This design was run with a modified .lib file in place of the original IHP SG13G2 PDK's. Gate delays, capacitances and power were changed (see the excerpt below), so these are not the results of the original IHP SG13G2. The PDK's .lef, .gds and wire RC files are unchanged.

`src/rtl/cabac_byte_writer.sv`:
```
// CABAC encoder byte-output stage: buffers the last lead byte plus a run of 0xFF bytes
// until the carry is known, then streams resolved bytes on a ready/valid interface.
module cabac_byte_writer #(
  parameter int CNT_W = 5
) (
  input  logic             i_clk,
  input  logic             i_rst,
  input  logic             i_lead_valid,
  output logic             o_lead_ready,
  input  logic [8:0]       i_lead_byte,
  input  logic             i_flush_valid,
  input  logic             i_flush_carry,
  output logic             o_flush_ready,
  output logic             o_out_valid,
  input  logic             i_out_ready,
  output logic [7:0]       o_out_byte,
  output logic             o_done,
  output logic [CNT_W-1:0] o_pending_cnt,
  output logic             o_overflow
);

  typedef enum logic [2:0] {
    S_IDLE,
    S_EMIT_BUF,
    S_EMIT_RUN,
    S_FLUSH_BUF,
    S_FLUSH_RUN,
    S_DONE
  } state_t;

  localparam logic [CNT_W-1:0] CNT_MAX  = '1;
  localparam logic [CNT_W-1:0] CNT_ONE  = CNT_W'(1);
  localparam logic [CNT_W-1:0] CNT_ZERO = '0;

  state_t           r_state;
  logic [7:0]       r_buffered;
  logic [CNT_W-1:0] r_pending;
  logic [CNT_W-1:0] r_run_left;
  logic [7:0]       r_runbyte;
  logic             r_out_valid;
  logic [7:0]       r_out_byte;
  logic             r_done;
  logic             r_overflow;

  state_t           w_state_nxt;
  logic [7:0]       w_buffered_nxt;
  logic [CNT_W-1:0] w_pending_nxt;
  logic [CNT_W-1:0] w_run_left_nxt;
  logic [7:0]       w_runbyte_nxt;
  logic             w_out_valid_nxt;
  logic [7:0]       w_out_byte_nxt;
  logic             w_done_nxt;
  logic             w_overflow_nxt;

  logic             w_idle;
  logic             w_lead_acc;
  logic             w_flush_acc;
  logic             w_hs;
  logic             w_lead_c;
  logic [7:0]       w_lead_b;

  assign w_idle      = (r_state == S_IDLE);
  assign w_lead_acc  = i_lead_valid & w_idle;
  assign w_flush_acc = i_flush_valid & w_idle & ~i_lead_valid;
  assign w_hs        = r_out_valid & i_out_ready;
  assign w_lead_c    = i_lead_byte[8];
  assign w_lead_b    = i_lead_byte[7:0];

  assign o_lead_ready  = w_idle;
  assign o_flush_ready = w_idle & ~i_lead_valid;
  assign o_out_valid   = r_out_valid;
  assign o_out_byte    = r_out_byte;
  assign o_done        = r_done;
  assign o_pending_cnt = r_pending;
  assign o_overflow    = r_overflow;

  always_comb begin
    w_state_nxt     = r_state;
    w_buffered_nxt  = r_buffered;
    w_pending_nxt   = r_pending;
    w_run_left_nxt  = r_run_left;
    w_runbyte_nxt   = r_runbyte;
    w_out_valid_nxt = r_out_valid;
    w_out_byte_nxt  = r_out_byte;
    w_done_nxt      = 1'b0;
    w_overflow_nxt  = r_overflow;

    case (r_state)
      S_IDLE: begin
        if (w_lead_acc) begin
          if (i_lead_byte == 9'h0FF) begin
            if (r_pending == CNT_MAX) begin
              w_overflow_nxt = 1'b1;
            end else begin
              w_pending_nxt = r_pending + CNT_ONE;
            end
          end else if (r_pending != CNT_ZERO) begin
            // Carry is now known: release the buffered byte, the 0xFF run follows.
            w_out_byte_nxt  = r_buffered + {7'd0, w_lead_c};
            w_out_valid_nxt = 1'b1;
            w_run_left_nxt  = r_pending - CNT_ONE;
            w_runbyte_nxt   = {8{~w_lead_c}};
            w_buffered_nxt  = w_lead_b;
            w_pending_nxt   = CNT_ONE;
            w_state_nxt     = S_EMIT_BUF;
          end else begin
            w_buffered_nxt = w_lead_b;
            w_pending_nxt  = CNT_ONE;
          end
        end else if (w_flush_acc) begin
          if (r_pending == CNT_ZERO) begin
            w_state_nxt = S_DONE;
          end else begin
            w_out_byte_nxt  = r_buffered + {7'd0, i_flush_carry};
            w_out_valid_nxt = 1'b1;
            w_run_left_nxt  = r_pending - CNT_ONE;
            w_runbyte_nxt   = {8{~i_flush_carry}};
            w_state_nxt     = S_FLUSH_BUF;
          end
        end
      end

      S_EMIT_BUF, S_FLUSH_BUF: begin
        if (w_hs) begin
          if (r_run_left != CNT_ZERO) begin
            w_out_byte_nxt = r_runbyte;
            w_state_nxt    = (r_state == S_EMIT_BUF) ? S_EMIT_RUN : S_FLUSH_RUN;
          end else begin
            w_out_valid_nxt = 1'b0;
            w_state_nxt     = (r_state == S_EMIT_BUF) ? S_IDLE : S_DONE;
          end
        end
      end

      S_EMIT_RUN, S_FLUSH_RUN: begin
        if (w_hs) begin
          if (r_run_left <= CNT_ONE) begin
            w_out_valid_nxt = 1'b0;
            w_run_left_nxt  = CNT_ZERO;
            w_state_nxt     = (r_state == S_EMIT_RUN) ? S_IDLE : S_DONE;
          end else begin
            w_run_left_nxt = r_run_left - CNT_ONE;
          end
        end
      end

      S_DONE: begin
        w_done_nxt     = 1'b1;
        w_buffered_nxt = 8'hFF;
        w_pending_nxt  = CNT_ZERO;
        w_state_nxt    = S_IDLE;
      end

      default: begin
        w_state_nxt = S_IDLE;
      end
    endcase
  end

  always_ff @(posedge i_clk) begin
    if (i_rst) begin
      r_state     <= S_IDLE;
      r_buffered  <= 8'hFF;
      r_pending   <= CNT_ZERO;
      r_run_left  <= CNT_ZERO;
      r_runbyte   <= 8'h00;
      r_out_valid <= 1'b0;
      r_out_byte  <= 8'h00;
      r_done      <= 1'b0;
      r_overflow  <= 1'b0;
    end else begin
      r_state     <= w_state_nxt;
      r_buffered  <= w_buffered_nxt;
      r_pending   <= w_pending_nxt;
      r_run_left  <= w_run_left_nxt;
      r_runbyte   <= w_runbyte_nxt;
      r_out_valid <= w_out_valid_nxt;
      r_out_byte  <= w_out_byte_nxt;
      r_done      <= w_done_nxt;
      r_overflow  <= w_overflow_nxt;
    end
  end

endmodule

```
`config.mk`:
```
export PLATFORM = ihp-sg13g2
export DESIGN_NAME = cabac_byte_writer
export DESIGN_NICKNAME = d
export VERILOG_FILES = /design/src/rtl/cabac_byte_writer.sv
export SDC_FILE = /design/constraint.sdc
export NUM_CORES = 1
export LEC_CHECK = 0
export BUFFER_PORTS_ARGS = -buffer_cell sg13g2_buf_2
export CAP_MARGIN = 25
export CORE_ASPECT_RATIO = 1.1
export CORE_MARGIN = 20
export CORE_UTILIZATION = 40
export DETAILED_ROUTE_END_ITERATION = 8
export GPL_TIMING_DRIVEN = 1
export HOLD_SLACK_MARGIN = 0.06
export LIB_FILES = /design/modified/sg13g2_stdcell_typ_1p20V_25C.lib
export PLACE_DENSITY = 0.64
export SYNTH_ARGS = -nofsm -noshare
export SYNTH_HDL_FRONTEND = slang
export SYNTH_SLANG_ARGS = --single-unit
```
`constraint.sdc`:
```
create_clock -name i_clk -period 1.49 [get_ports i_clk]
set_input_delay 0.0745 -clock i_clk [delete_from_list [all_inputs] [get_ports i_clk]]
set_output_delay 0.0745 -clock i_clk [all_outputs]
set_load 0.01 [all_outputs]
```
`ihp-sg13g2_excerpts/config.mk`:
```
# Some lines of ihp-sg13g2/config.mk
# A value set with ?= is a default, which the design's own settings replace.
export DONT_USE_CELLS += \
sg13g2_lgcp_1 \
sg13g2_sighold \
sg13g2_slgcp_1 \
sg13g2_dfrbp_2
export MIN_ROUTING_LAYER    ?= Metal2
export MAX_ROUTING_LAYER    ?= Metal5
```
`ihp-sg13g2_excerpts/tech.lef`:
```
# Some lines of ihp-sg13g2/lef/sg13g2_tech.lef
LAYER Metal1
  TYPE ROUTING ;
  DIRECTION HORIZONTAL ;
  PITCH 0.42 ;
  WIDTH 0.16 ;
END Metal1
LAYER Metal2
  TYPE ROUTING ;
  DIRECTION VERTICAL ;
  PITCH 0.48 ;
  WIDTH 0.20 ;
END Metal2
LAYER Metal3
  TYPE ROUTING ;
  DIRECTION HORIZONTAL ;
  PITCH 0.42 ;
  WIDTH 0.20 ;
END Metal3
LAYER Metal4
  TYPE ROUTING ;
  DIRECTION VERTICAL ;
  PITCH 0.48 ;
  WIDTH 0.20 ;
END Metal4
LAYER Metal5
  TYPE ROUTING ;
  DIRECTION HORIZONTAL ;
  PITCH 0.42 ;
  WIDTH 0.20 ;
END Metal5
# Some lines of ihp-sg13g2/lef/sg13g2_stdcell.lef
SITE CoreSite
  CLASS CORE ;
  SIZE 0.48 BY 3.78 ;
END CoreSite
```
`ihp-sg13g2_excerpts/setRC.tcl`:
```
# Some lines of ihp-sg13g2/setRC.tcl
# Resistance in kohm and capacitance in pF, per um of wire. Final timing uses extracted values instead.
set_layer_rc -layer Metal2 -resistance 2.53519E-03 -capacitance 1.69121E-04
set_layer_rc -layer Metal3 -resistance 1.54329E-03 -capacitance 1.82832E-04
set_layer_rc -layer Metal4 -resistance 6.31424E-04 -capacitance 1.66454E-04
set_layer_rc -layer Metal5 -resistance 6.84051E-04 -capacitance 8.57431E-05
set_wire_rc -signal -resistance 2.07259E-03 -capacitance 1.73072E-04
set_wire_rc -clock -resistance 2.48603E-03 -capacitance 1.44812E-04
```
`ihp-sg13g2_excerpts/modified/cells.lib`:
```
/* Modified .lib (not the original IHP SG13G2 values) */
/* An excerpt, not the whole library; the values are the modified ones that the flow read. Cells:
   for some kinds of gate, the type with the most instances after synthesis of the first run. It
   also covers part of the worst setup path after layout of the first run. Delay tables are given
   for some arcs of that path, cut to the rows and columns near its slews and loads. Of an arc's
   conditions, only those that set its delay on the path are kept. The other tables are samples, cut
   to their first index points. Other cells, attributes and tables are omitted. */
/* /design/modified/sg13g2_stdcell_typ_1p20V_25C.lib (modified) */
library (sg13g2_stdcell_typ_1p20V_25C) {
  delay_model : table_lookup;
  capacitive_load_unit (1,pf);
  leakage_power_unit : "1pW";
  time_unit : "1ns";
  voltage_unit : "1V";
  input_threshold_pct_fall : 50;
  input_threshold_pct_rise : 50;
  nom_voltage : 1.2;
  output_threshold_pct_fall : 50;
  output_threshold_pct_rise : 50;
  slew_lower_threshold_pct_fall : 20;
  slew_lower_threshold_pct_rise : 20;
  slew_upper_threshold_pct_fall : 80;
  slew_upper_threshold_pct_rise : 80;
  power_lut_template (POWER_7x7ds1) {
    variable_1 : input_transition_time;
    variable_2 : total_output_net_capacitance;
  }
  lu_table_template (TIMING_DELAY_7x7ds1) {
    variable_1 : input_net_transition;
    variable_2 : total_output_net_capacitance;
  }
  power_lut_template (passive_POWER_7x1ds1) {
    variable_1 : input_transition_time;
  }
  cell (sg13g2_a21o_1) {
    area : 12.7008;
    pin (X) {
      direction : "output";
      function : "((A1*A2)+B1)";
      max_capacitance : 0.3;
      timing () {
        related_pin : "A2";
        timing_sense : positive_unate;
        timing_type : combinational;
        when : "!B1";
        cell_rise (TIMING_DELAY_7x7ds1) {
          index_1 ("0.174, 0.3294");
          index_2 ("0.001, 0.0234");
          values ( \
            "0.150701, 0.227134", \
            "0.189496, 0.268017" \
          );
        }
      }
    }
    pin (A1) {
      direction : "input";
      capacitance : 0.00279911;
      rise_capacitance : 0.00279128;
      fall_capacitance : 0.00280695;
    }
    pin (A2) {
      direction : "input";
      capacitance : 0.00289156;
      rise_capacitance : 0.00293693;
      fall_capacitance : 0.00284618;
    }
    pin (B1) {
      direction : "input";
      capacitance : 0.00271058;
      rise_capacitance : 0.00277684;
      fall_capacitance : 0.00264433;
    }
  }
  cell (sg13g2_a21oi_1) {
    area : 9.072;
    cell_leakage_power : 78.9891;
    pin (Y) {
      direction : "output";
      function : "!((A1*A2)+B1)";
      max_capacitance : 0.3;
      internal_power () {
        related_pin : "B1";
        rise_power (POWER_7x7ds1) {
          index_1 ("0.0186, 0.0966, 0.174");
          index_2 ("0.001, 0.0234, 0.039");
          values ( \
            "0.00108034, 0.00129589, 0.00127601", \
            "0.00105171, 0.001176, 0.00119914", \
            "0.00112589, 0.00113913, 0.00116779" \
          );
        }
      }
    }
    pin (A1) {
      direction : "input";
      capacitance : 0.00310434;
      rise_capacitance : 0.0030755;
      fall_capacitance : 0.00313318;
    }
    pin (A2) {
      direction : "input";
      capacitance : 0.00314097;
      rise_capacitance : 0.00318869;
      fall_capacitance : 0.00309325;
    }
    pin (B1) {
      direction : "input";
      capacitance : 0.00296464;
      rise_capacitance : 0.00303726;
      fall_capacitance : 0.00289202;
    }
  }
  cell (sg13g2_and2_1) {
    area : 9.072;
    cell_leakage_power : 81.1899;
    pin (X) {
      direction : "output";
      function : "(A*B)";
      max_capacitance : 0.3;
      timing () {
        related_pin : "A";
        timing_sense : positive_unate;
        timing_type : combinational;
        cell_rise (TIMING_DELAY_7x7ds1) {
          index_1 ("0.0186, 0.0966, 0.174");
          index_2 ("0.001, 0.0234, 0.039");
          values ( \
            "0.0696124, 0.141836, 0.187724", \
            "0.103412, 0.176657, 0.222466", \
            "0.125592, 0.199705, 0.24575" \
          );
        }
      }
    }
    pin (A) {
      direction : "input";
      capacitance : 0.00366129;
      rise_capacitance : 0.00366389;
      fall_capacitance : 0.00365867;
    }
    pin (B) {
      direction : "input";
      capacitance : 0.00365201;
      rise_capacitance : 0.00372888;
      fall_capacitance : 0.00357515;
    }
  }
  cell (sg13g2_buf_1) {
    area : 7.2576;
    cell_leakage_power : 67.2934;
    pin (X) {
      direction : "output";
      function : "A";
      max_capacitance : 0.3;
      timing () {
        related_pin : "A";
        timing_sense : positive_unate;
        timing_type : combinational;
        cell_rise (TIMING_DELAY_7x7ds1) {
          index_1 ("0.0186, 0.0966, 0.174");
          index_2 ("0.001, 0.0234, 0.039");
          values ( \
            "0.0337966, 0.0784142, 0.108046", \
            "0.0564225, 0.101475, 0.131155", \
            "0.0705758, 0.11613, 0.145753" \
          );
        }
      }
    }
    pin (A) {
      direction : "input";
      capacitance : 0.00219549;
      rise_capacitance : 0.00222395;
      fall_capacitance : 0.00216703;
    }
  }
  cell (sg13g2_dfrbpq_1) {
    area : 48.9888;
    cell_leakage_power : 301.204;
    pin (Q) {
      direction : "output";
      function : "IQ";
      max_capacitance : 0.3;
      timing () {
        related_pin : "CLK";
        timing_sense : non_unate;
        timing_type : rising_edge;
        cell_fall (TIMING_DELAY_7x7ds1) {
          index_1 ("0.0186, 0.0966, 0.174");
          index_2 ("0.001, 0.0234");
          values ( \
            "0.107999, 0.146383", \
            "0.134326, 0.172797", \
            "0.152024, 0.190475" \
          );
        }
      }
    }
    pin (CLK) {
      direction : "input";
      capacitance : 0.00296356;
      rise_capacitance : 0.0031772;
      fall_capacitance : 0.0027143;
      internal_power () {
        rise_power (passive_POWER_7x1ds1) {
          index_1 ("0.0186, 0.0966");
          values ( \
            "0.00651761, 0.00628969" \
          );
        }
      }
    }
    pin (D) {
      direction : "input";
      capacitance : 0.00151899;
      rise_capacitance : 0.0015082;
      fall_capacitance : 0.0015298;
    }
    pin (RESET_B) {
      direction : "input";
      capacitance : 0.00544273;
      rise_capacitance : 0.00545335;
      fall_capacitance : 0.00543387;
    }
    ff (IQ,IQN) {
      clear : "RESET_B'";
      clocked_on : "CLK";
      next_state : "D";
    }
  }
  cell (sg13g2_inv_1) {
    area : 5.4432;
    cell_leakage_power : 30.2415;
    pin (Y) {
      direction : "output";
      function : "!(A)";
      max_capacitance : 0.3;
    }
    pin (A) {
      direction : "input";
      capacitance : 0.00306817;
      rise_capacitance : 0.00312354;
      fall_capacitance : 0.00301281;
    }
  }
  cell (sg13g2_inv_8) {
    area : 18.144;
    pin (Y) {
      direction : "output";
      function : "!(A)";
      max_capacitance : 2.4;
      timing () {
        related_pin : "A";
        timing_sense : negative_unate;
        timing_type : combinational;
        cell_rise (TIMING_DELAY_7x7ds1) {
          index_1 ("0.0966, 0.174");
          index_2 ("0.001, 0.1872");
          values ( \
            "0.0309511, 0.130825", \
            "0.0377014, 0.165483" \
          );
        }
      }
    }
    pin (A) {
      direction : "input";
      capacitance : 0.0240222;
      rise_capacitance : 0.0244517;
      fall_capacitance : 0.0235928;
    }
  }
  cell (sg13g2_mux2_1) {
    area : 18.144;
    cell_leakage_power : 169.974;
    pin (X) {
      direction : "output";
      function : "(!S*A0)+(S*A1)";
      max_capacitance : 0.3;
      timing () {
        related_pin : "A0";
        timing_sense : positive_unate;
        timing_type : combinational;
        cell_rise (TIMING_DELAY_7x7ds1) {
          index_1 ("0.0186, 0.0966");
          index_2 ("0.001, 0.0234, 0.039");
          values ( \
            "0.0855388, 0.162, 0.210062", \
            "0.12399, 0.200812, 0.248977" \
          );
        }
      }
    }
    pin (A0) {
      direction : "input";
      capacitance : 0.00278055;
      rise_capacitance : 0.00282301;
      fall_capacitance : 0.00273808;
    }
    pin (A1) {
      direction : "input";
      capacitance : 0.00288461;
      rise_capacitance : 0.0029269;
      fall_capacitance : 0.00284232;
    }
    pin (S) {
      direction : "input";
      capacitance : 0.00505031;
      rise_capacitance : 0.00509659;
      fall_capacitance : 0.00500403;
    }
  }
  cell (sg13g2_nand2_1) {
    area : 7.2576;
    cell_leakage_power : 60.1217;
    pin (Y) {
      direction : "output";
      function : "!(A*B)";
      max_capacitance : 0.3;
    }
    pin (A) {
      direction : "input";
      capacitance : 0.00314566;
      rise_capacitance : 0.00319113;
      fall_capacitance : 0.0031002;
    }
    pin (B) {
      direction : "input";
      capacitance : 0.00324615;
      rise_capacitance : 0.00337467;
      fall_capacitance : 0.00311762;
    }
  }
  cell (sg13g2_nand3_1) {
    area : 9.072;
    pin (Y) {
      direction : "output";
      function : "!(A*B*C)";
      max_capacitance : 0.3;
      timing () {
        related_pin : "C";
        timing_sense : negative_unate;
        timing_type : combinational;
        cell_fall (TIMING_DELAY_7x7ds1) {
          index_1 ("0.0186, 0.0966");
          index_2 ("0.001, 0.0234, 0.039");
          values ( \
            "0.0720104, 0.242566, 0.359658", \
            "0.104445, 0.281941, 0.399661" \
          );
        }
      }
    }
    pin (A) {
      direction : "input";
      capacitance : 0.00313895;
      rise_capacitance : 0.00317816;
      fall_capacitance : 0.00309974;
    }
    pin (B) {
      direction : "input";
      capacitance : 0.00328034;
      rise_capacitance : 0.00339525;
      fall_capacitance : 0.00316544;
    }
    pin (C) {
      direction : "input";
      capacitance : 0.0032473;
      rise_capacitance : 0.00337927;
      fall_capacitance : 0.00311532;
    }
  }
  cell (sg13g2_nor2_1) {
    area : 7.2576;
    cell_leakage_power : 62.1926;
    pin (Y) {
      direction : "output";
      function : "!(A+B)";
      max_capacitance : 0.3;
      timing () {
        related_pin : "A";
        timing_sense : negative_unate;
        timing_type : combinational;
        cell_rise (TIMING_DELAY_7x7ds1) {
          index_1 ("0.0186, 0.0966, 0.174");
          index_2 ("0.001, 0.0234");
          values ( \
            "0.0461427, 0.190209", \
            "0.0721717, 0.224444", \
            "0.0863148, 0.254316" \
          );
        }
      }
    }
    pin (A) {
      direction : "input";
      capacitance : 0.00301027;
      rise_capacitance : 0.00298206;
      fall_capacitance : 0.00303849;
    }
    pin (B) {
      direction : "input";
      capacitance : 0.00288987;
      rise_capacitance : 0.00296284;
      fall_capacitance : 0.00281689;
    }
  }
  cell (sg13g2_o21ai_1) {
    area : 9.072;
    cell_leakage_power : 92.4472;
    pin (Y) {
      direction : "output";
      function : "!((A1+A2)*B1)";
      max_capacitance : 0.3;
      timing () {
        related_pin : "B1";
        timing_sense : negative_unate;
        timing_type : combinational;
        when : "(!A1 * A2)";
        cell_rise (TIMING_DELAY_7x7ds1) {
          index_1 ("0.0966, 0.174");
          index_2 ("0.001, 0.0234, 0.039");
          values ( \
            "0.0554911, 0.163454, 0.222756", \
            "0.0693887, 0.20363, 0.267789" \
          );
        }
      }
      internal_power () {
        related_pin : "B1";
        rise_power (POWER_7x7ds1) {
          index_1 ("0.0186, 0.0966");
          index_2 ("0.001, 0.0234");
          values ( \
            "0.00141543, 0.00184466", \
            "0.00128725, 0.0016474" \
          );
        }
      }
    }
    pin (A1) {
      direction : "input";
      capacitance : 0.00488875;
      rise_capacitance : 0.00502306;
      fall_capacitance : 0.00475443;
    }
    pin (A2) {
      direction : "input";
      capacitance : 0.00484387;
      rise_capacitance : 0.00511493;
      fall_capacitance : 0.00457281;
    }
    pin (B1) {
      direction : "input";
      capacitance : 0.00465396;
      rise_capacitance : 0.00478445;
      fall_capacitance : 0.00452348;
    }
  }
  cell (sg13g2_or3_1) {
    area : 12.7008;
    pin (X) {
      direction : "output";
      function : "(A+B+C)";
      max_capacitance : 0.3;
      timing () {
        related_pin : "A";
        timing_sense : positive_unate;
        timing_type : combinational;
        cell_fall (TIMING_DELAY_7x7ds1) {
          index_1 ("0.0186, 0.0966");
          index_2 ("0.039, 0.0648, 0.108");
          values ( \
            "0.240866, 0.299009, 0.393679", \
            "0.267836, 0.325735, 0.420515" \
          );
        }
      }
    }
    pin (A) {
      direction : "input";
      capacitance : 0.002698;
      rise_capacitance : 0.002709;
      fall_capacitance : 0.00268701;
    }
    pin (B) {
      direction : "input";
      capacitance : 0.00262874;
      rise_capacitance : 0.00266696;
      fall_capacitance : 0.00259052;
    }
    pin (C) {
      direction : "input";
      capacitance : 0.0024992;
      rise_capacitance : 0.00259937;
      fall_capacitance : 0.00239905;
    }
  }
  cell (sg13g2_or4_1) {
    area : 14.5152;
    cell_leakage_power : 57.0901;
    pin (X) {
      direction : "output";
      function : "(A+B+C+D)";
      max_capacitance : 0.3;
    }
    pin (A) {
      direction : "input";
      capacitance : 0.00269136;
      rise_capacitance : 0.00270506;
      fall_capacitance : 0.00267767;
    }
    pin (B) {
      direction : "input";
      capacitance : 0.00259704;
      rise_capacitance : 0.00263354;
      fall_capacitance : 0.00256054;
    }
    pin (C) {
      direction : "input";
      capacitance : 0.00256297;
      rise_capacitance : 0.00261598;
      fall_capacitance : 0.00250996;
    }
    pin (D) {
      direction : "input";
      capacitance : 0.00247758;
      rise_capacitance : 0.00258603;
      fall_capacitance : 0.00236913;
    }
  }
  cell (sg13g2_tiehi) {
    area : 7.2576;
    cell_leakage_power : 45.2916;
    pin (L_HI) {
      direction : "output";
      function : "1";
    }
  }
  cell (sg13g2_xnor2_1) {
    area : 14.5152;
    cell_leakage_power : 107.122;
    pin (Y) {
      direction : "output";
      function : "!(A^B)";
      max_capacitance : 0.3;
      timing () {
        related_pin : "A";
        timing_sense : non_unate;
        timing_type : combinational;
        cell_rise (TIMING_DELAY_7x7ds1) {
          index_1 ("0.0186, 0.0966");
          index_2 ("0.001, 0.0234");
          values ( \
            "0.0522203, 0.178958", \
            "0.0786603, 0.20984" \
          );
        }
      }
    }
    pin (A) {
      direction : "input";
      capacitance : 0.00663371;
      rise_capacitance : 0.00667288;
      fall_capacitance : 0.00659455;
    }
    pin (B) {
      direction : "input";
      capacitance : 0.00600421;
      rise_capacitance : 0.00602934;
      fall_capacitance : 0.00597907;
    }
  }
}
```
The following results are with the modified .lib, not the original.
# Word-level counts from Yosys, hierarchy flattened
# Index checks and enable logic that the tools add are counted.
# word_totals
regBits	40
latch_bits	0
ram_bits	0
mem_bits_ro	0
input_bits	15
output_inout_bits	18
word_cells	116
n_memories	0
# classes
n_addsub	5
multipliers	0
div	0
n_lt_le_gt_ge	1
n_eq_ne	22
n_shift	0
mux	52
bitwise_logic	8
reduce_logical	19
# op_table
operator	count
2-to-1 mux 8 bit	14
2-to-1 mux 5 bit	10
2-to-1 mux 3 bit	12
one-hot mux 8 bit (2 select lines)	2
one-hot mux 5 bit (2 select lines)	2
adder 8 x 1 -> 8 bit	2
inequality test 2 bit, second input constant	8
AND reduction 6 bit	2
2-to-1 mux 1 bit	10
nonzero test 5 bit	2
subtractor 5 x 1 -> 5 bit, second input constant	2
== test 9 x 8 -> 1 bit, second input constant	1
inequality test 3 bit, second input constant	3
one-hot mux 3 bit (3 select lines)	1
AND reduction 9 bit	1
nonzero test 2 bit	4
AND reduction 7 bit	1
== test 3 x 2 -> 1 bit, second input constant	2
== test 3 bit, second input constant	2
AND reduction 3 bit	2
adder 5 x 1 -> 5 bit, second input constant	1
AND 1 bit	5
== test 5 bit, second input constant	1
less-or-equal comparator 5 x 1 -> 1 bit, second input constant	1
other kinds (12)	16

# Longest topological paths before layout
# Gate-level depths: netlist of the first run.
# logic_depth
depth_word	6
depth_mapped	10
mapped_depth_nobuf	7

# Worst setup path before layout of the first run
# No wires, ideal clock.
# synth_timing
path_type	reg2reg
from	register r_state[1]
to	register r_run_left[0]
t_arrival_ns	1.163
required_time_ns	1.404
setup_slack_ns	0.241
stages_incl_launch_ff	9
path_buffers	2
period_less_slack_ns	1.249
path_cell_list	dfrbpq_1 -> buf_8 -> or3_1 -> buf_4 -> a221oi_1 -> nand2_2 -> o21ai_1 -> mux2_1 -> nor2_1
# synth_between
elab_chain_len	5
# synth_rtl
item	line_no	source
start, declared	35	state_t r_state;
start signal, assigned	172	r_state <= w_state_nxt;
logical NOT 3 bit	62, 88	
AND 1 bit (2 in series)	64	assign w_flush_acc = i_flush_valid & w_idle & ~i_lead_valid;
inequality test 3 x 1 -> 1 bit (no line)	n/a	
AND reduction 6 bit (no line)	n/a	
end signal, assigned	175	r_run_left <= w_run_left_nxt;
end, declared	38	logic [CNT_W-1:0] r_run_left;
# Parallel ways exist; a longest one is shown, timed or not.
# A chain may end at the register's enable or synchronous reset.

# Worst setup path after layout of the first run
# layout_timing
from	register r_state[0]
to	register r_out_byte[3], in the netlist o_out_byte[3]
# layout_between
elab_chain_len	5
# layout_rtl
item	line_no	source
logical NOT 3 bit	62, 88	
AND 1 bit (2 in series)	64	
inequality test 3 x 1 -> 1 bit (no line)	n/a	
AND reduction 7 bit (no line)	n/a	
end signal, assigned	178	r_out_byte <= w_out_byte_nxt;
end, declared	41	logic [7:0] r_out_byte;
# Parallel ways exist; a longest one is shown, timed or not.

# The excerpt's cells in the synthesized netlist of the first run
# synth_cells_by_type
lib_cell	count	total_area_um2
dfrbpq_1	33	1616.6
a21oi_1	26	235.9
o21ai_1	24	217.7
nor2_1	23	166.9
nand2_1	21	152.4
inv_1	11	59.9
nand3_1	8	72.6
buf_1	8	58.1
a21o_1	7	88.9
and2_1	6	54.4
xnor2_1	5	72.6
or4_1	4	58.1
or3_1	3	38.1
mux2_1	2	36.3
inv_8	1	18.1
tiehi	1	7.3
types not in the excerpt (19)	84	952.2
all cells	267	3906.1

# Slew, load and delay along the final worst setup path of the first run
# Extracted parasitics: loads include the wires, and delays are computed at the effective capacitance, not at the whole load.
# layout_launch
path_type	reg2reg
launch_clk_at_ns	0.1458
# layout_path_arcs
lib_cell	pins	edges	wire_delay_in_ns	input_slew_ns	fanout	load_cap_pF	arc_delay_ns	t_out_ns
dfrbpq_1	CLK->Q	rise->fall	0.0000	0.0288	4	0.0116	0.1296	0.2754
or3_1	A->X	fall->fall	0.0000	0.0307	4	0.0399	0.2467	0.5221
inv_8	A->Y	fall->rise	0.0007	0.1364	7	0.0365	0.0561	0.5790
nand3_1	C->Y	rise->fall	0.0002	0.0448	4	0.0171	0.2072	0.7864
a21oi_1	A1->Y	fall->rise	0.0001	0.2043	3	0.0173	0.2172	1.0037
a21o_1	A2->X	rise->rise	0.0001	0.1836	1	0.0070	0.1735	1.1773
nand4_1	A->Y	rise->fall	0.0001	0.0472	1	0.0080	0.1553	1.3327
o21ai_1	B1->Y	fall->rise	0.0001	0.1554	1	0.0022	0.0729	1.4057
# layout_capture
t_arrival_ns	1.4057
required_time_ns	1.5430
setup_slack_ns	0.1373

The following results are with the modified .lib, not the original.
==> Implementation_results.wiki, run 1 <==
{| class="wikitable"
! Metric !! Value
|-
| Width of the die || 134 µm
|-
| Area of the die || 19300 µm²
|-
| Switching Share || 0.452
|-
| Diode insertion count for antenna repair || 0
|-
| Top cells by instance count after synthesis || sg13g2_dfrbpq_1, sg13g2_a21oi_1, sg13g2_o21ai_1
|-
| Gate count of the mapped netlist || 267
|-
| Vertical die dimension || 144 µm
|-
| Most frequent cell after synthesis || sg13g2_dfrbpq_1
|-
| Yosys top cell area share || 0.414
|-
| Post-synthesis simple-gate area fraction || 0.301
|-
| Highest net fanout along the worst path || 7
|-
| Number of gates given a new drive strength after cts || 0
|-
| Final Max Slew Viols || 0
|-
| Top cell family by delay on the critical path || simple AND/OR/NAND/NOR gates
|-
| Normalized max-slew margin || 0.873
|-
| Crit. End Element || flop
|-
| Max Root-Sink Buffers || 2
|-
| Worst clock skew || 0.00500 ns
|-
| Share of the clock period used by the worst path || 0.908
|-
| Gp weighted congestion || 0.489
|-
| Root buffer cell || sg13g2_buf_4
|-
| Post-layout util || 0.505
|-
| Total of endpoints with negative setup slack in the final report || 0
|-
| GRT overflow || 0
|-
| Worst path cell trace || or3_1 -> inv_8 -> nand3_1 -> a21oi_1 -> a21o_1 -> nand4_1 -> o21ai_1
|-
| Metal2 Track Usage GR || 0.158
|-
| Critical Path Start Type || flop
|-
| HP Class || input pin to flop
|-
| Achievable frequency || 739 MHz
|-
| Num ports || 33
|-
| Power per standard cell area || 624 nW/µm²
|-
| Site Rows || 26
|-
| Global Route Metal4 Usage || 0.00379
|-
| Maximum number of pins on one net before global-route repair || 9
|-
| Yosys warns || 1
|-
| Setup repair after global routing missed its margin || no
|-
| Clk Latency, worst-skew pair || 0.15 ns
|-
| GRT Metal3 Usage || 0.0908
|-
| Leading post-synthesis cells by cell area || sg13g2_dfrbpq_1, sg13g2_a21oi_1, sg13g2_o21ai_1
|-
| Fraction of final layout cells sized beyond drive strength 1 || 0.136
|-
| Synthesized-area fraction occupied by xor and xnor cells || 0.0334
|-
| Standard cell with the maximum stage delay on the critical path || sg13g2_or3_1
|-
| Wirelength per Cell || 22.2 µm
|-
| First-pass GRT wire length || 12.8 mm
|-
| Transition time of the tightest slew-check pin || 0.318 ns
|-
| Starting density of the core || 0.425
|-
| Post-CTS clock slew at the launch and capture registers of the worst setup and hold paths || 0.03 ns
|-
| Main combinational cell family by area after synthesis || simple AND/OR/NAND/NOR gates
|-
| P_leak || 225 nW
|-
| Net count, final || 369
|-
| Multiplexer share of the synthesized area || 0.00929
|-
| Busiest layer in global routing || Metal2
|-
| Count of distinct cell types in the synthesized netlist || 35
|-
| Maximum vdd ir drop || 4.17 mV
|-
| Tap cells || 0
|-
| Endpoint arrival time on the critical path || 1.41 ns
|-
| Port Buffers || 32
|-
| Vias in the first global route || 2123
|-
| Buffers plus inverters on the worst setup path || 1
|-
| Count of unresolved DRC violations after routing || 0
|-
| Total global-route track usage || 0.0606
|-
| Setup total negative slack || 0 ns
|-
| Half-perimeter wire length after placement || 6.30 mm
|-
| Worst hold slack after final layout || 0.111 ns
|-
| Register bit total from synthesis || 33
|-
| Antenna violations before repair || 0
|-
| Number of H-tree branching levels || 3
|-
| Sequential power share || 0.352
|-
| # fillers || 576
|-
| Period minus WS final || 1.35 ns
|-
| Mean instance size in the synthesized netlist || 14.6 µm²
|-
| Number of hold buffers added after cts || 0
|-
| Total Wirelength || 7.98 mm
|-
| Area grow syn2layout || 18.8%
|-
| Final hold violations || 0
|-
| Clk pwr share || 0.152
|-
| Fraction of power consumed by combinational cells || 0.496
|-
| Dominant cell type by area after synthesis || sg13g2_dfrbpq_1
|-
| Max stage delay on crit path || 0.25 ns
|-
| Area fraction in compound gates after synthesis || 0.179
|-
| Crit path required time || 1.54 ns
|-
| Core Region || 9200 µm²
|-
| Number of max-cap violations || 0
|-
| Status || finished clean
|-
| Summed instance area of the synthesized netlist || 3910 µm²
|-
| Antenna-violating nets left || 0
|-
| Power Internal || 1.59 mW
|-
| Sequential cell area fraction in the yosys report || 0.414
|-
| # clock sinks || 33
|-
| Detailed Route Iter0 Violations || 110
|-
| Clock tree from TritonCTS || done
|-
| Number of detailed-route iterations in the first pass || 4
|-
| Post-CTS setup-driven buffer insertion count || 0
|-
| Vias per cell || 5.72
|-
| Category of the most critical setup path || flop to flop
|-
| Number of max-fanout violations in the final report || 0
|-
| DR vias || 2052
|-
| Main synth FF type || sg13g2_dfrbpq_1
|-
| Number of buffers added by the clock tree synthesis step || 9
|-
| Sw power || 1.31 mW
|}
[power by group through the flow]
stage | clock [mW] | sequential [mW] | combinational (mW)
after detailed placement | 0 | 1.03 | 1.42
after global routing | 0.502 | 1.04 | 1.60
after floorplan | 0 | 1.01 | 1.03
after CTS | 0.455 | 1.02 | 1.44
after global placement | 0 | 1.02 | 1.41
final | 0.441 | 1.02 | 1.44
[logic make-up (layout without fill, tap and decap cells)]
family / after synthesis / in the layout
buffers and inverters: 28 / 88
other: 1 / 33
AO/OA/AOI/OAI: 70 / 70
AND/OR/NAND/NOR: 124 / 124
flip-flops: 33 / 33
multiplexers: 2 / 2
XOR/XNOR: 9 / 9
[cell usage in the layout, fill, tap and decap left out, types with 3 or more instances in the layout]
| cell | instances |
|---|---|
| sg13g2_a21o_1 | 7 |
| sg13g2_a21oi_1 | 26 |
| sg13g2_a22oi_1 | 9 |
| sg13g2_and2_1 | 6 |
| sg13g2_and3_1 | 3 |
| sg13g2_buf_1 | 27 |
| sg13g2_buf_2 | 33 |
| sg13g2_buf_4 | 9 |
| sg13g2_dfrbpq_1 | 33 |
| sg13g2_inv_1 | 18 |
| sg13g2_nand2_1 | 21 |
| sg13g2_nand2b_1 | 16 |
| sg13g2_nand3_1 | 8 |
| sg13g2_nand3b_1 | 9 |
| sg13g2_nand4_1 | 6 |
| sg13g2_nor2_1 | 23 |
| sg13g2_nor2b_1 | 4 |
| sg13g2_nor3_1 | 12 |
| sg13g2_o21ai_1 | 24 |
| sg13g2_or3_1 | 3 |
| sg13g2_or4_1 | 4 |
| sg13g2_tiehi | 33 |
| sg13g2_xnor2_1 | 5 |
| sg13g2_xor2_1 | 4 |
[registers in the layout (all words and copies together), names as in the netlist]
signal,cells
r_buffered,8
o_out_byte,8
r_run_left,5
r_state,3
o_overflow,1
o_pending_cnt,5
o_out_valid,1
o_done,1
r_runbyte,1
[final cells by class]
| class | count | area, µm² | area share |
|---|---|---|---|
| Timing Repair Buffer | 60 | 495 | 0.107 |
| Sequential cell | 33 | 1620 | 0.348 |
| Clock inverter | 7 | 38.1 | 0.00821 |
| Tie cell | 33 | 240 | 0.0516 |
| Multi-Input combinational cell | 205 | 2040 | 0.440 |
| Inverter | 12 | 78.0 | 0.0168 |
| Clock buffer | 9 | 131 | 0.0281 |
[stage by stage]
stage               setup slack (ns)  instance area [µm²]  power, mW  cells
floorplan                      0.241                 4140       2.04    299
global placement               0.191                 4470       2.43    343
detailed placement             0.145                 4470       2.45    343
CTS                            0.134                 4640       2.91    359
global route                  0.0219                 4640       3.15    359
finish                         0.137                 4640       2.90    359
[layer usage]
metal   wire length (µm)  vias to the layer above
Metal1                 -                     1110
Metal2              4460                      910
Metal3              3310                       32
Metal4               210                        0
Metal5                 0                        -
[worst paths after layout]
kind | start | endpoint | slack [ns] | depth (start not counted)
min reg2reg | o_overflow | o_overflow | 0.24 | 2
max reg2reg | r_state[0] | o_out_byte[3] | 0.14 | 7
max | r_state[0] | o_out_byte[3] | 0.14 | 7
min | i_rst | r_buffered[2] | 0.11 | 2
Power figures use the tool's default switching activity.
==> run 2: changes to the inputs <==
Settings changed: MAX_ROUTING_LAYER set to Metal4.
The following results are with the modified .lib, not the original.
==> run 2 against run 1 <==
Net effect: critical path depth is the same; power about the same; sequential cell count stayed put; critical endpoint unchanged; die area unchanged; non-clock buffer count did not move; first-iteration DRC count fell by 5.5%; clock skew about the same; worst hold slack is essentially flat.
==> Implementation_results.wiki, run 2 (synthesis results as in run 1) <==
{| class="wikitable"
! Metric !! Value
|-
| Port Buffers || 32 (unchanged)
|-
| Category of the most critical setup path || flop to flop
|-
| Post-layout instance area || 4640 µm² (unchanged)
|-
| Wirelength per Cell || 22.2 µm (about the same)
|-
| Antenna-violating nets left || 0 (unchanged)
|-
| Pre-CTS setup slack || 0.145 ns (unchanged)
|-
| Non-filler instance count after layout || 359 (unchanged)
|-
| Net count, final || 369 (unchanged)
|-
| Crit. End Element || flop
|-
| DR vias || 2035 (-0.83%)
|-
| P_leak || 225 nW (unchanged)
|-
| Total of endpoints with negative setup slack in the final report || 0 (unchanged)
|-
| Count of unresolved DRC violations after routing || 0 (unchanged)
|-
| Post-CTS setup-driven buffer insertion count || 0 (unchanged)
|-
| Max Root-Sink Buffers || 2 (unchanged)
|-
| Diode insertion count for antenna repair || 0 (unchanged)
|-
| First-pass GRT wire length || 12.9 mm (+0.51%)
|-
| Worst clock skew || 0.00547 ns (+0.000472 ns)
|-
| Half-perimeter wire length after placement || 6.30 mm (unchanged)
|-
| Area of the die || 19300 µm² (unchanged)
|-
| Maximum vdd ir drop || 4.17 mV (about the same)
|-
| Normalized max-slew margin || 0.879 (+0.00605)
|-
| Tap cells || 0 (unchanged)
|-
| Design Power || 2.90 mW (about the same)
|-
| Min setup slack post-route || 0.136 ns (-0.00122 ns)
|-
| HP Class || input pin to flop
|-
| Commonest cells after routing, fill and taps aside || sg13g2_buf_2, sg13g2_dfrbpq_1, sg13g2_tiehi
|-
| Endpoint arrival time on the critical path || 1.41 ns (about the same)
|-
| Total Wirelength || 7.98 mm (about the same)
|-
| Total global-route track usage || 0.0850 (+0.0244)
|-
| Num ports || 33 (unchanged)
|-
| Root buffer cell || sg13g2_buf_4
|-
| Sequential power share || 0.351 (about the same)
|-
| Switching Share || 0.452 (about the same)
|-
| Fraction of power consumed by combinational cells || 0.495 (about the same)
|-
| Achievable frequency || 739 MHz (about the same)
|-
| Vias per cell || 5.67 (-0.83%)
|-
| Vertical die dimension || 144 µm (unchanged)
|-
| Number of buffers added by the clock tree synthesis step || 9 (unchanged)
|-
| Final hold violations || 0 (unchanged)
|-
| Fraction of final layout cells sized beyond drive strength 1 || 0.136 (unchanged)
|-
| Number of gates given a new drive strength after cts || 0 (unchanged)
|-
| # fillers || 576 (unchanged)
|-
| Worst hold slack after final layout || 0.111 ns (+0.000186 ns)
|-
| Clk Latency, worst-skew pair || 0.15 ns (about the same)
|-
| Number of max-cap violations || 0 (unchanged)
|-
| Status || finished clean
|-
| Power per standard cell area || 625 nW/µm² (about the same)
|-
| Cell count after placement || 343 (unchanged)
|-
| Power Internal || 1.59 mW (about the same)
|-
| Number of hold buffers added after cts || 0 (unchanged)
|-
| Share of the clock period used by the worst path || 0.909 (about the same)
|-
| Clk pwr share || 0.154 (+0.002)
|-
| Setup repair after global routing missed its margin || no
|-
| Period minus WS final || 1.35 ns (+0.00121 ns)
|-
| Starting density of the core || 0.425 (unchanged)
|-
| Width of the die || 134 µm (unchanged)
|-
| Number of H-tree branching levels || 3 (unchanged)
|-
| Highest net fanout along the worst path || 7 (unchanged)
|-
| Detailed Route Iter0 Violations || 104 (-5.5%)
|-
| DP Area || 4470 µm² (unchanged)
|-
| Vias in the first global route || 2123 (unchanged)
|-
| Number of max-fanout violations in the final report || 0 (unchanged)
|-
| Post-layout util || 0.505 (unchanged)
|-
| Maximum number of pins on one net before global-route repair || 9 (unchanged)
|-
| Post-CTS clock slew at the launch and capture registers of the worst setup and hold paths || 0.03 ns (about the same)
|-
| Crit path required time || 1.54 ns (about the same)
|-
| Antenna violations before repair || 0 (unchanged)
|-
| Sw power || 1.31 mW (about the same)
|-
| Number of detailed-route iterations in the first pass || 4 (unchanged)
|-
| Clock tree from TritonCTS || done
|-
| Gp weighted congestion || 0.604 (+24%)
|-
| Area grow syn2layout || 18.8% (unchanged)
|-
| GRT overflow || 0 (unchanged)
|-
| Core Region || 9200 µm² (unchanged)
|-
| Critical Path Start Type || flop
|-
| Transition time of the tightest slew-check pin || 0.303 ns (-0.0152 ns)
|-
| # clock sinks || 33 (unchanged)
|-
| Site Rows || 26 (unchanged)
|-
| Final Max Slew Viols || 0 (unchanged)
|-
| Setup total negative slack || 0 ns (unchanged)
|}
[run 2: final timing paths]
path / from / endpoint / slack (ns) / cells past startpoint
worst max-delay path: r_state[0] / o_out_byte[3] / 0.14 / 7
worst min-delay path: i_rst / r_buffered[2] / 0.11 / 2
worst max register to register: r_state[0] / o_out_byte[3] / 0.14 / 7
worst min register to register: o_overflow / o_overflow / 0.23 / 2
[run 2: critical path, stage by stage (launching register included)]
cell,delay [ns]
sg13g2_dfrbpq_1,0.13
sg13g2_or3_1,0.25
sg13g2_inv_8,0.06
sg13g2_nand3_1,0.20
sg13g2_a21oi_1,0.22
sg13g2_a21o_1,0.17
sg13g2_nand4_1,0.16
sg13g2_o21ai_1,0.07
[run 2: layout make-up]
type | count | area (µm²) | area share
repair buffers | 60 | 495 | 0.107
clock inverters | 7 | 38.1 | 0.00821
clock buffers | 9 | 131 | 0.0281
inverters | 12 | 78.0 | 0.0168
tie cells | 33 | 240 | 0.0516
multi-input cells | 205 | 2040 | 0.440
flip-flops and latches | 33 | 1620 | 0.348
[run 2: per-layer routing]
layer / vias to the layer above / GRT usage / routed length [µm]
Metal5: - / - / 0
Metal3: 30 / 0.0906 / 3320
Metal4: 0 / 0.00379 / 224
Metal2: 894 / 0.159 / 4440
Metal1: 1111 / - / -
[run 2: power by group through the flow]
stage / registers (mW) / clock network, mW / logic, mW
final: 1.02 / 0.445 / 1.44
after global routing: 1.04 / 0.504 / 1.60
after floorplan: 1.01 / 0 / 1.03
after global placement: 1.02 / 0 / 1.41
after CTS: 1.02 / 0.455 / 1.44
after detailed placement: 1.03 / 0 / 1.42
==> run 3: changes to the inputs <==
Settings changed: RECOVER_POWER set to 50.
The following results are with the modified .lib, not the original.
==> run 3 against run 2 <==
Net effect: design area down 0.66%; clock power about the same; maximum frequency down 0.15%; sequential power about the same; via count up 1.3%; critical endpoint unchanged; largest power group unchanged.
==> Implementation_results.wiki, run 3 (synthesis results as in run 1) <==
{| class="wikitable"
! Metric !! Value
|-
| Status || finished clean
|-
| HP Class || input pin to flop
|-
| Total of endpoints with negative setup slack in the final report || 0 (unchanged)
|-
| Maximum vdd ir drop || 4.15 mV (-0.57%)
|-
| Clock tree from TritonCTS || done
|-
| R2r worst-path depth || 7 (unchanged)
|-
| Total Wirelength || 7.94 mm (-0.44%)
|-
| # clock sinks || 33 (unchanged)
|-
| Net count, final || 369 (unchanged)
|-
| Transition time of the tightest slew-check pin || 0.301 ns (-0.00247 ns)
|-
| CP Launch Point || r_state[0]
|-
| Port Buffers || 32 (unchanged)
|-
| Storage cell area || 1620 µm² (unchanged)
|-
| Number of hold buffers added after cts || 0 (unchanged)
|-
| # fillers || 587 (+1.9%)
|-
| Crit. End Element || flop
|-
| Max Root-Sink Buffers || 2 (unchanged)
|-
| Num ports || 33 (unchanged)
|-
| Core Region || 9200 µm² (unchanged)
|-
| Half-perimeter wire length after placement || 6.30 mm (unchanged)
|-
| Worst hold slack after final layout || 0.111 ns (-0.0000710 ns)
|-
| Number of buffers added by the clock tree synthesis step || 9 (unchanged)
|-
| Area of the die || 19300 µm² (unchanged)
|-
| Max stage delay on crit path || 0.25 ns (about the same)
|-
| Category of the most critical setup path || flop to flop
|-
| Standard cell with the maximum stage delay on the critical path || sg13g2_or3_1
|-
| Worst clock skew || 0.00554 ns (+0.0000738 ns)
|-
| Antenna violations before repair || 0 (unchanged)
|-
| Post-CTS setup-driven buffer insertion count || 0 (unchanged)
|-
| Setup total negative slack || 0 ns (unchanged)
|-
| Maximum number of pins on one net before global-route repair || 9 (unchanged)
|-
| DP Area || 4470 µm² (unchanged)
|-
| Gp weighted congestion || 0.604 (unchanged)
|-
| Crit path required time || 1.54 ns (about the same)
|-
| Number of max-cap violations || 0 (unchanged)
|-
| Fraction of final layout cells sized beyond drive strength 1 || 0.0891 (-0.0474)
|-
| Vertical die dimension || 144 µm (unchanged)
|-
| Final Max Slew Viols || 0 (unchanged)
|-
| Width of the die || 134 µm (unchanged)
|-
| Area grow syn2layout || 18.0%
|-
| Achievable frequency || 738 MHz (-0.15%)
|-
| Starting density of the core || 0.425 (unchanged)
|-
| Final hold violations || 0 (unchanged)
|-
| Vias in the first global route || 2123 (unchanged)
|-
| Share of the clock period used by the worst path || 0.910 (+0.00133)
|-
| Hold path depth || 2 (unchanged)
|-
| Post-layout instance area || 4610 µm² (-0.66%)
|-
| Endpoint arrival time on the critical path || 1.41 ns (about the same)
|-
| Setup repair after global routing missed its margin || no
|-
| Number of detailed-route iterations in the first pass || 4 (unchanged)
|-
| Diode insertion count for antenna repair || 0 (unchanged)
|-
| Launch instance of the worst register-to-register path || r_state[0]
|-
| Detailed Route Iter0 Violations || 114 (+9.6%)
|-
| Normalized max-slew margin || 0.880 (+0.000983)
|-
| First-pass GRT wire length || 12.9 mm (unchanged)
|-
| Post-layout util || 0.501 (-0.00335)
|-
| Post-CTS clock slew at the launch and capture registers of the worst setup and hold paths || 0.03 ns (about the same)
|-
| Number of gates given a new drive strength after cts || 0 (unchanged)
|-
| Critical hold path startpoint || i_rst
|-
| Commonest cells after routing, fill and taps aside || sg13g2_buf_1, sg13g2_dfrbpq_1, sg13g2_tiehi
|-
| Wirelength per Cell || 22.1 µm (-0.44%)
|-
| Antenna-violating nets left || 0 (unchanged)
|-
| Root buffer cell || sg13g2_buf_4
|-
| Count of unresolved DRC violations after routing || 0 (unchanged)
|-
| Worst path cell trace || or3_1 -> inv_8 -> nand3_1 -> a21oi_1 -> a21o_1 -> nand4_1 -> o21ai_1
|-
| Power per standard cell area || 623 nW/µm² (-0.20%)
|-
| DR vias || 2061 (+1.3%)
|-
| Period minus WS final || 1.36 ns (+0.00198 ns)
|-
| Highest net fanout along the worst path || 7 (unchanged)
|-
| Total global-route track usage || 0.0850 (unchanged)
|-
| Critical Path Start Type || flop
|-
| P_leak || 225 nW (about the same)
|-
| Number of H-tree branching levels || 3 (unchanged)
|-
| Most common cell after layout, fill and taps aside || sg13g2_buf_1
|-
| Area occupied by multi-input gates || 2040 µm² (unchanged)
|-
| Number of max-fanout violations in the final report || 0 (unchanged)
|-
| Site Rows || 26 (unchanged)
|-
| Clk Latency, worst-skew pair || 0.15 ns (about the same)
|-
| Tap cells || 0 (unchanged)
|-
| GRT overflow || 0 (unchanged)
|-
| Vias per cell || 5.74 (+1.3%)
|}
==> run 3: cell types whose count changed in the layout (fill, tap and decap cells not counted) <==
cell / before / now
sg13g2_buf_1: 27 / 44
sg13g2_buf_2: 33 / 16
==> run 3: cell type report <==
| cell class | instances | area share |
|---|---|---|
| Timing Repair Buffer | 60 | 0.101 |
| Clock inverter | 7 | 0.00826 |
| Multi-Input combinational cell | 205 | 0.443 |
| Clock buffer | 9 | 0.0283 |
| Sequential cell | 33 | 0.351 |
| Inverter | 12 | 0.0169 |
| Tie cell | 33 | 0.0519 |
==> run 3: critical path, delay by kind of cell, from the launching register on <==
kind,cells,cell delay (ns)
compound gates,3,0.46
flops,1,0.13
simple gates,3,0.62
buf+inv,1,0.06
==> run 3: metal layers <==
metal	part of all wire	global-route usage	vias up	routed length (µm)
Metal5	0	-	-	0
Metal3	0.42	0.0906	44	3340
Metal1	-	-	1110	-
Metal2	0.55	0.159	907	4340
Metal4	0.034	0.00379	0	270
==> run 3: power breakdown <==
| group | internal [mW] | total, mW | switching (mW) |
|---|---|---|---|
| Combinational | 0.474 | 1.41 | 0.940 |
| Sequential | 0.889 | 1.02 | 0.128 |
| Clock | 0.205 | 0.444 | 0.239 |
| Total | 1.57 | 2.87 | 1.31 |
==> run 3: per-stage QoR <==
step                      total power [mW]  worst slack (ns)  instances
after global routing                  3.12            0.0231        359
after CTS                             2.91             0.134        359
after global placement                2.43             0.191        343
after detailed placement              2.45             0.145        343
final                                 2.87             0.134        359
after floorplan                       2.04             0.241        299
==> run 3: final timing paths <==
path	end	slack, ns
setup / recovery	o_out_byte[3]	0.13
setup reg to reg	o_out_byte[3]	0.13
hold / removal	r_buffered[2]	0.11
hold reg to reg	o_overflow	0.23
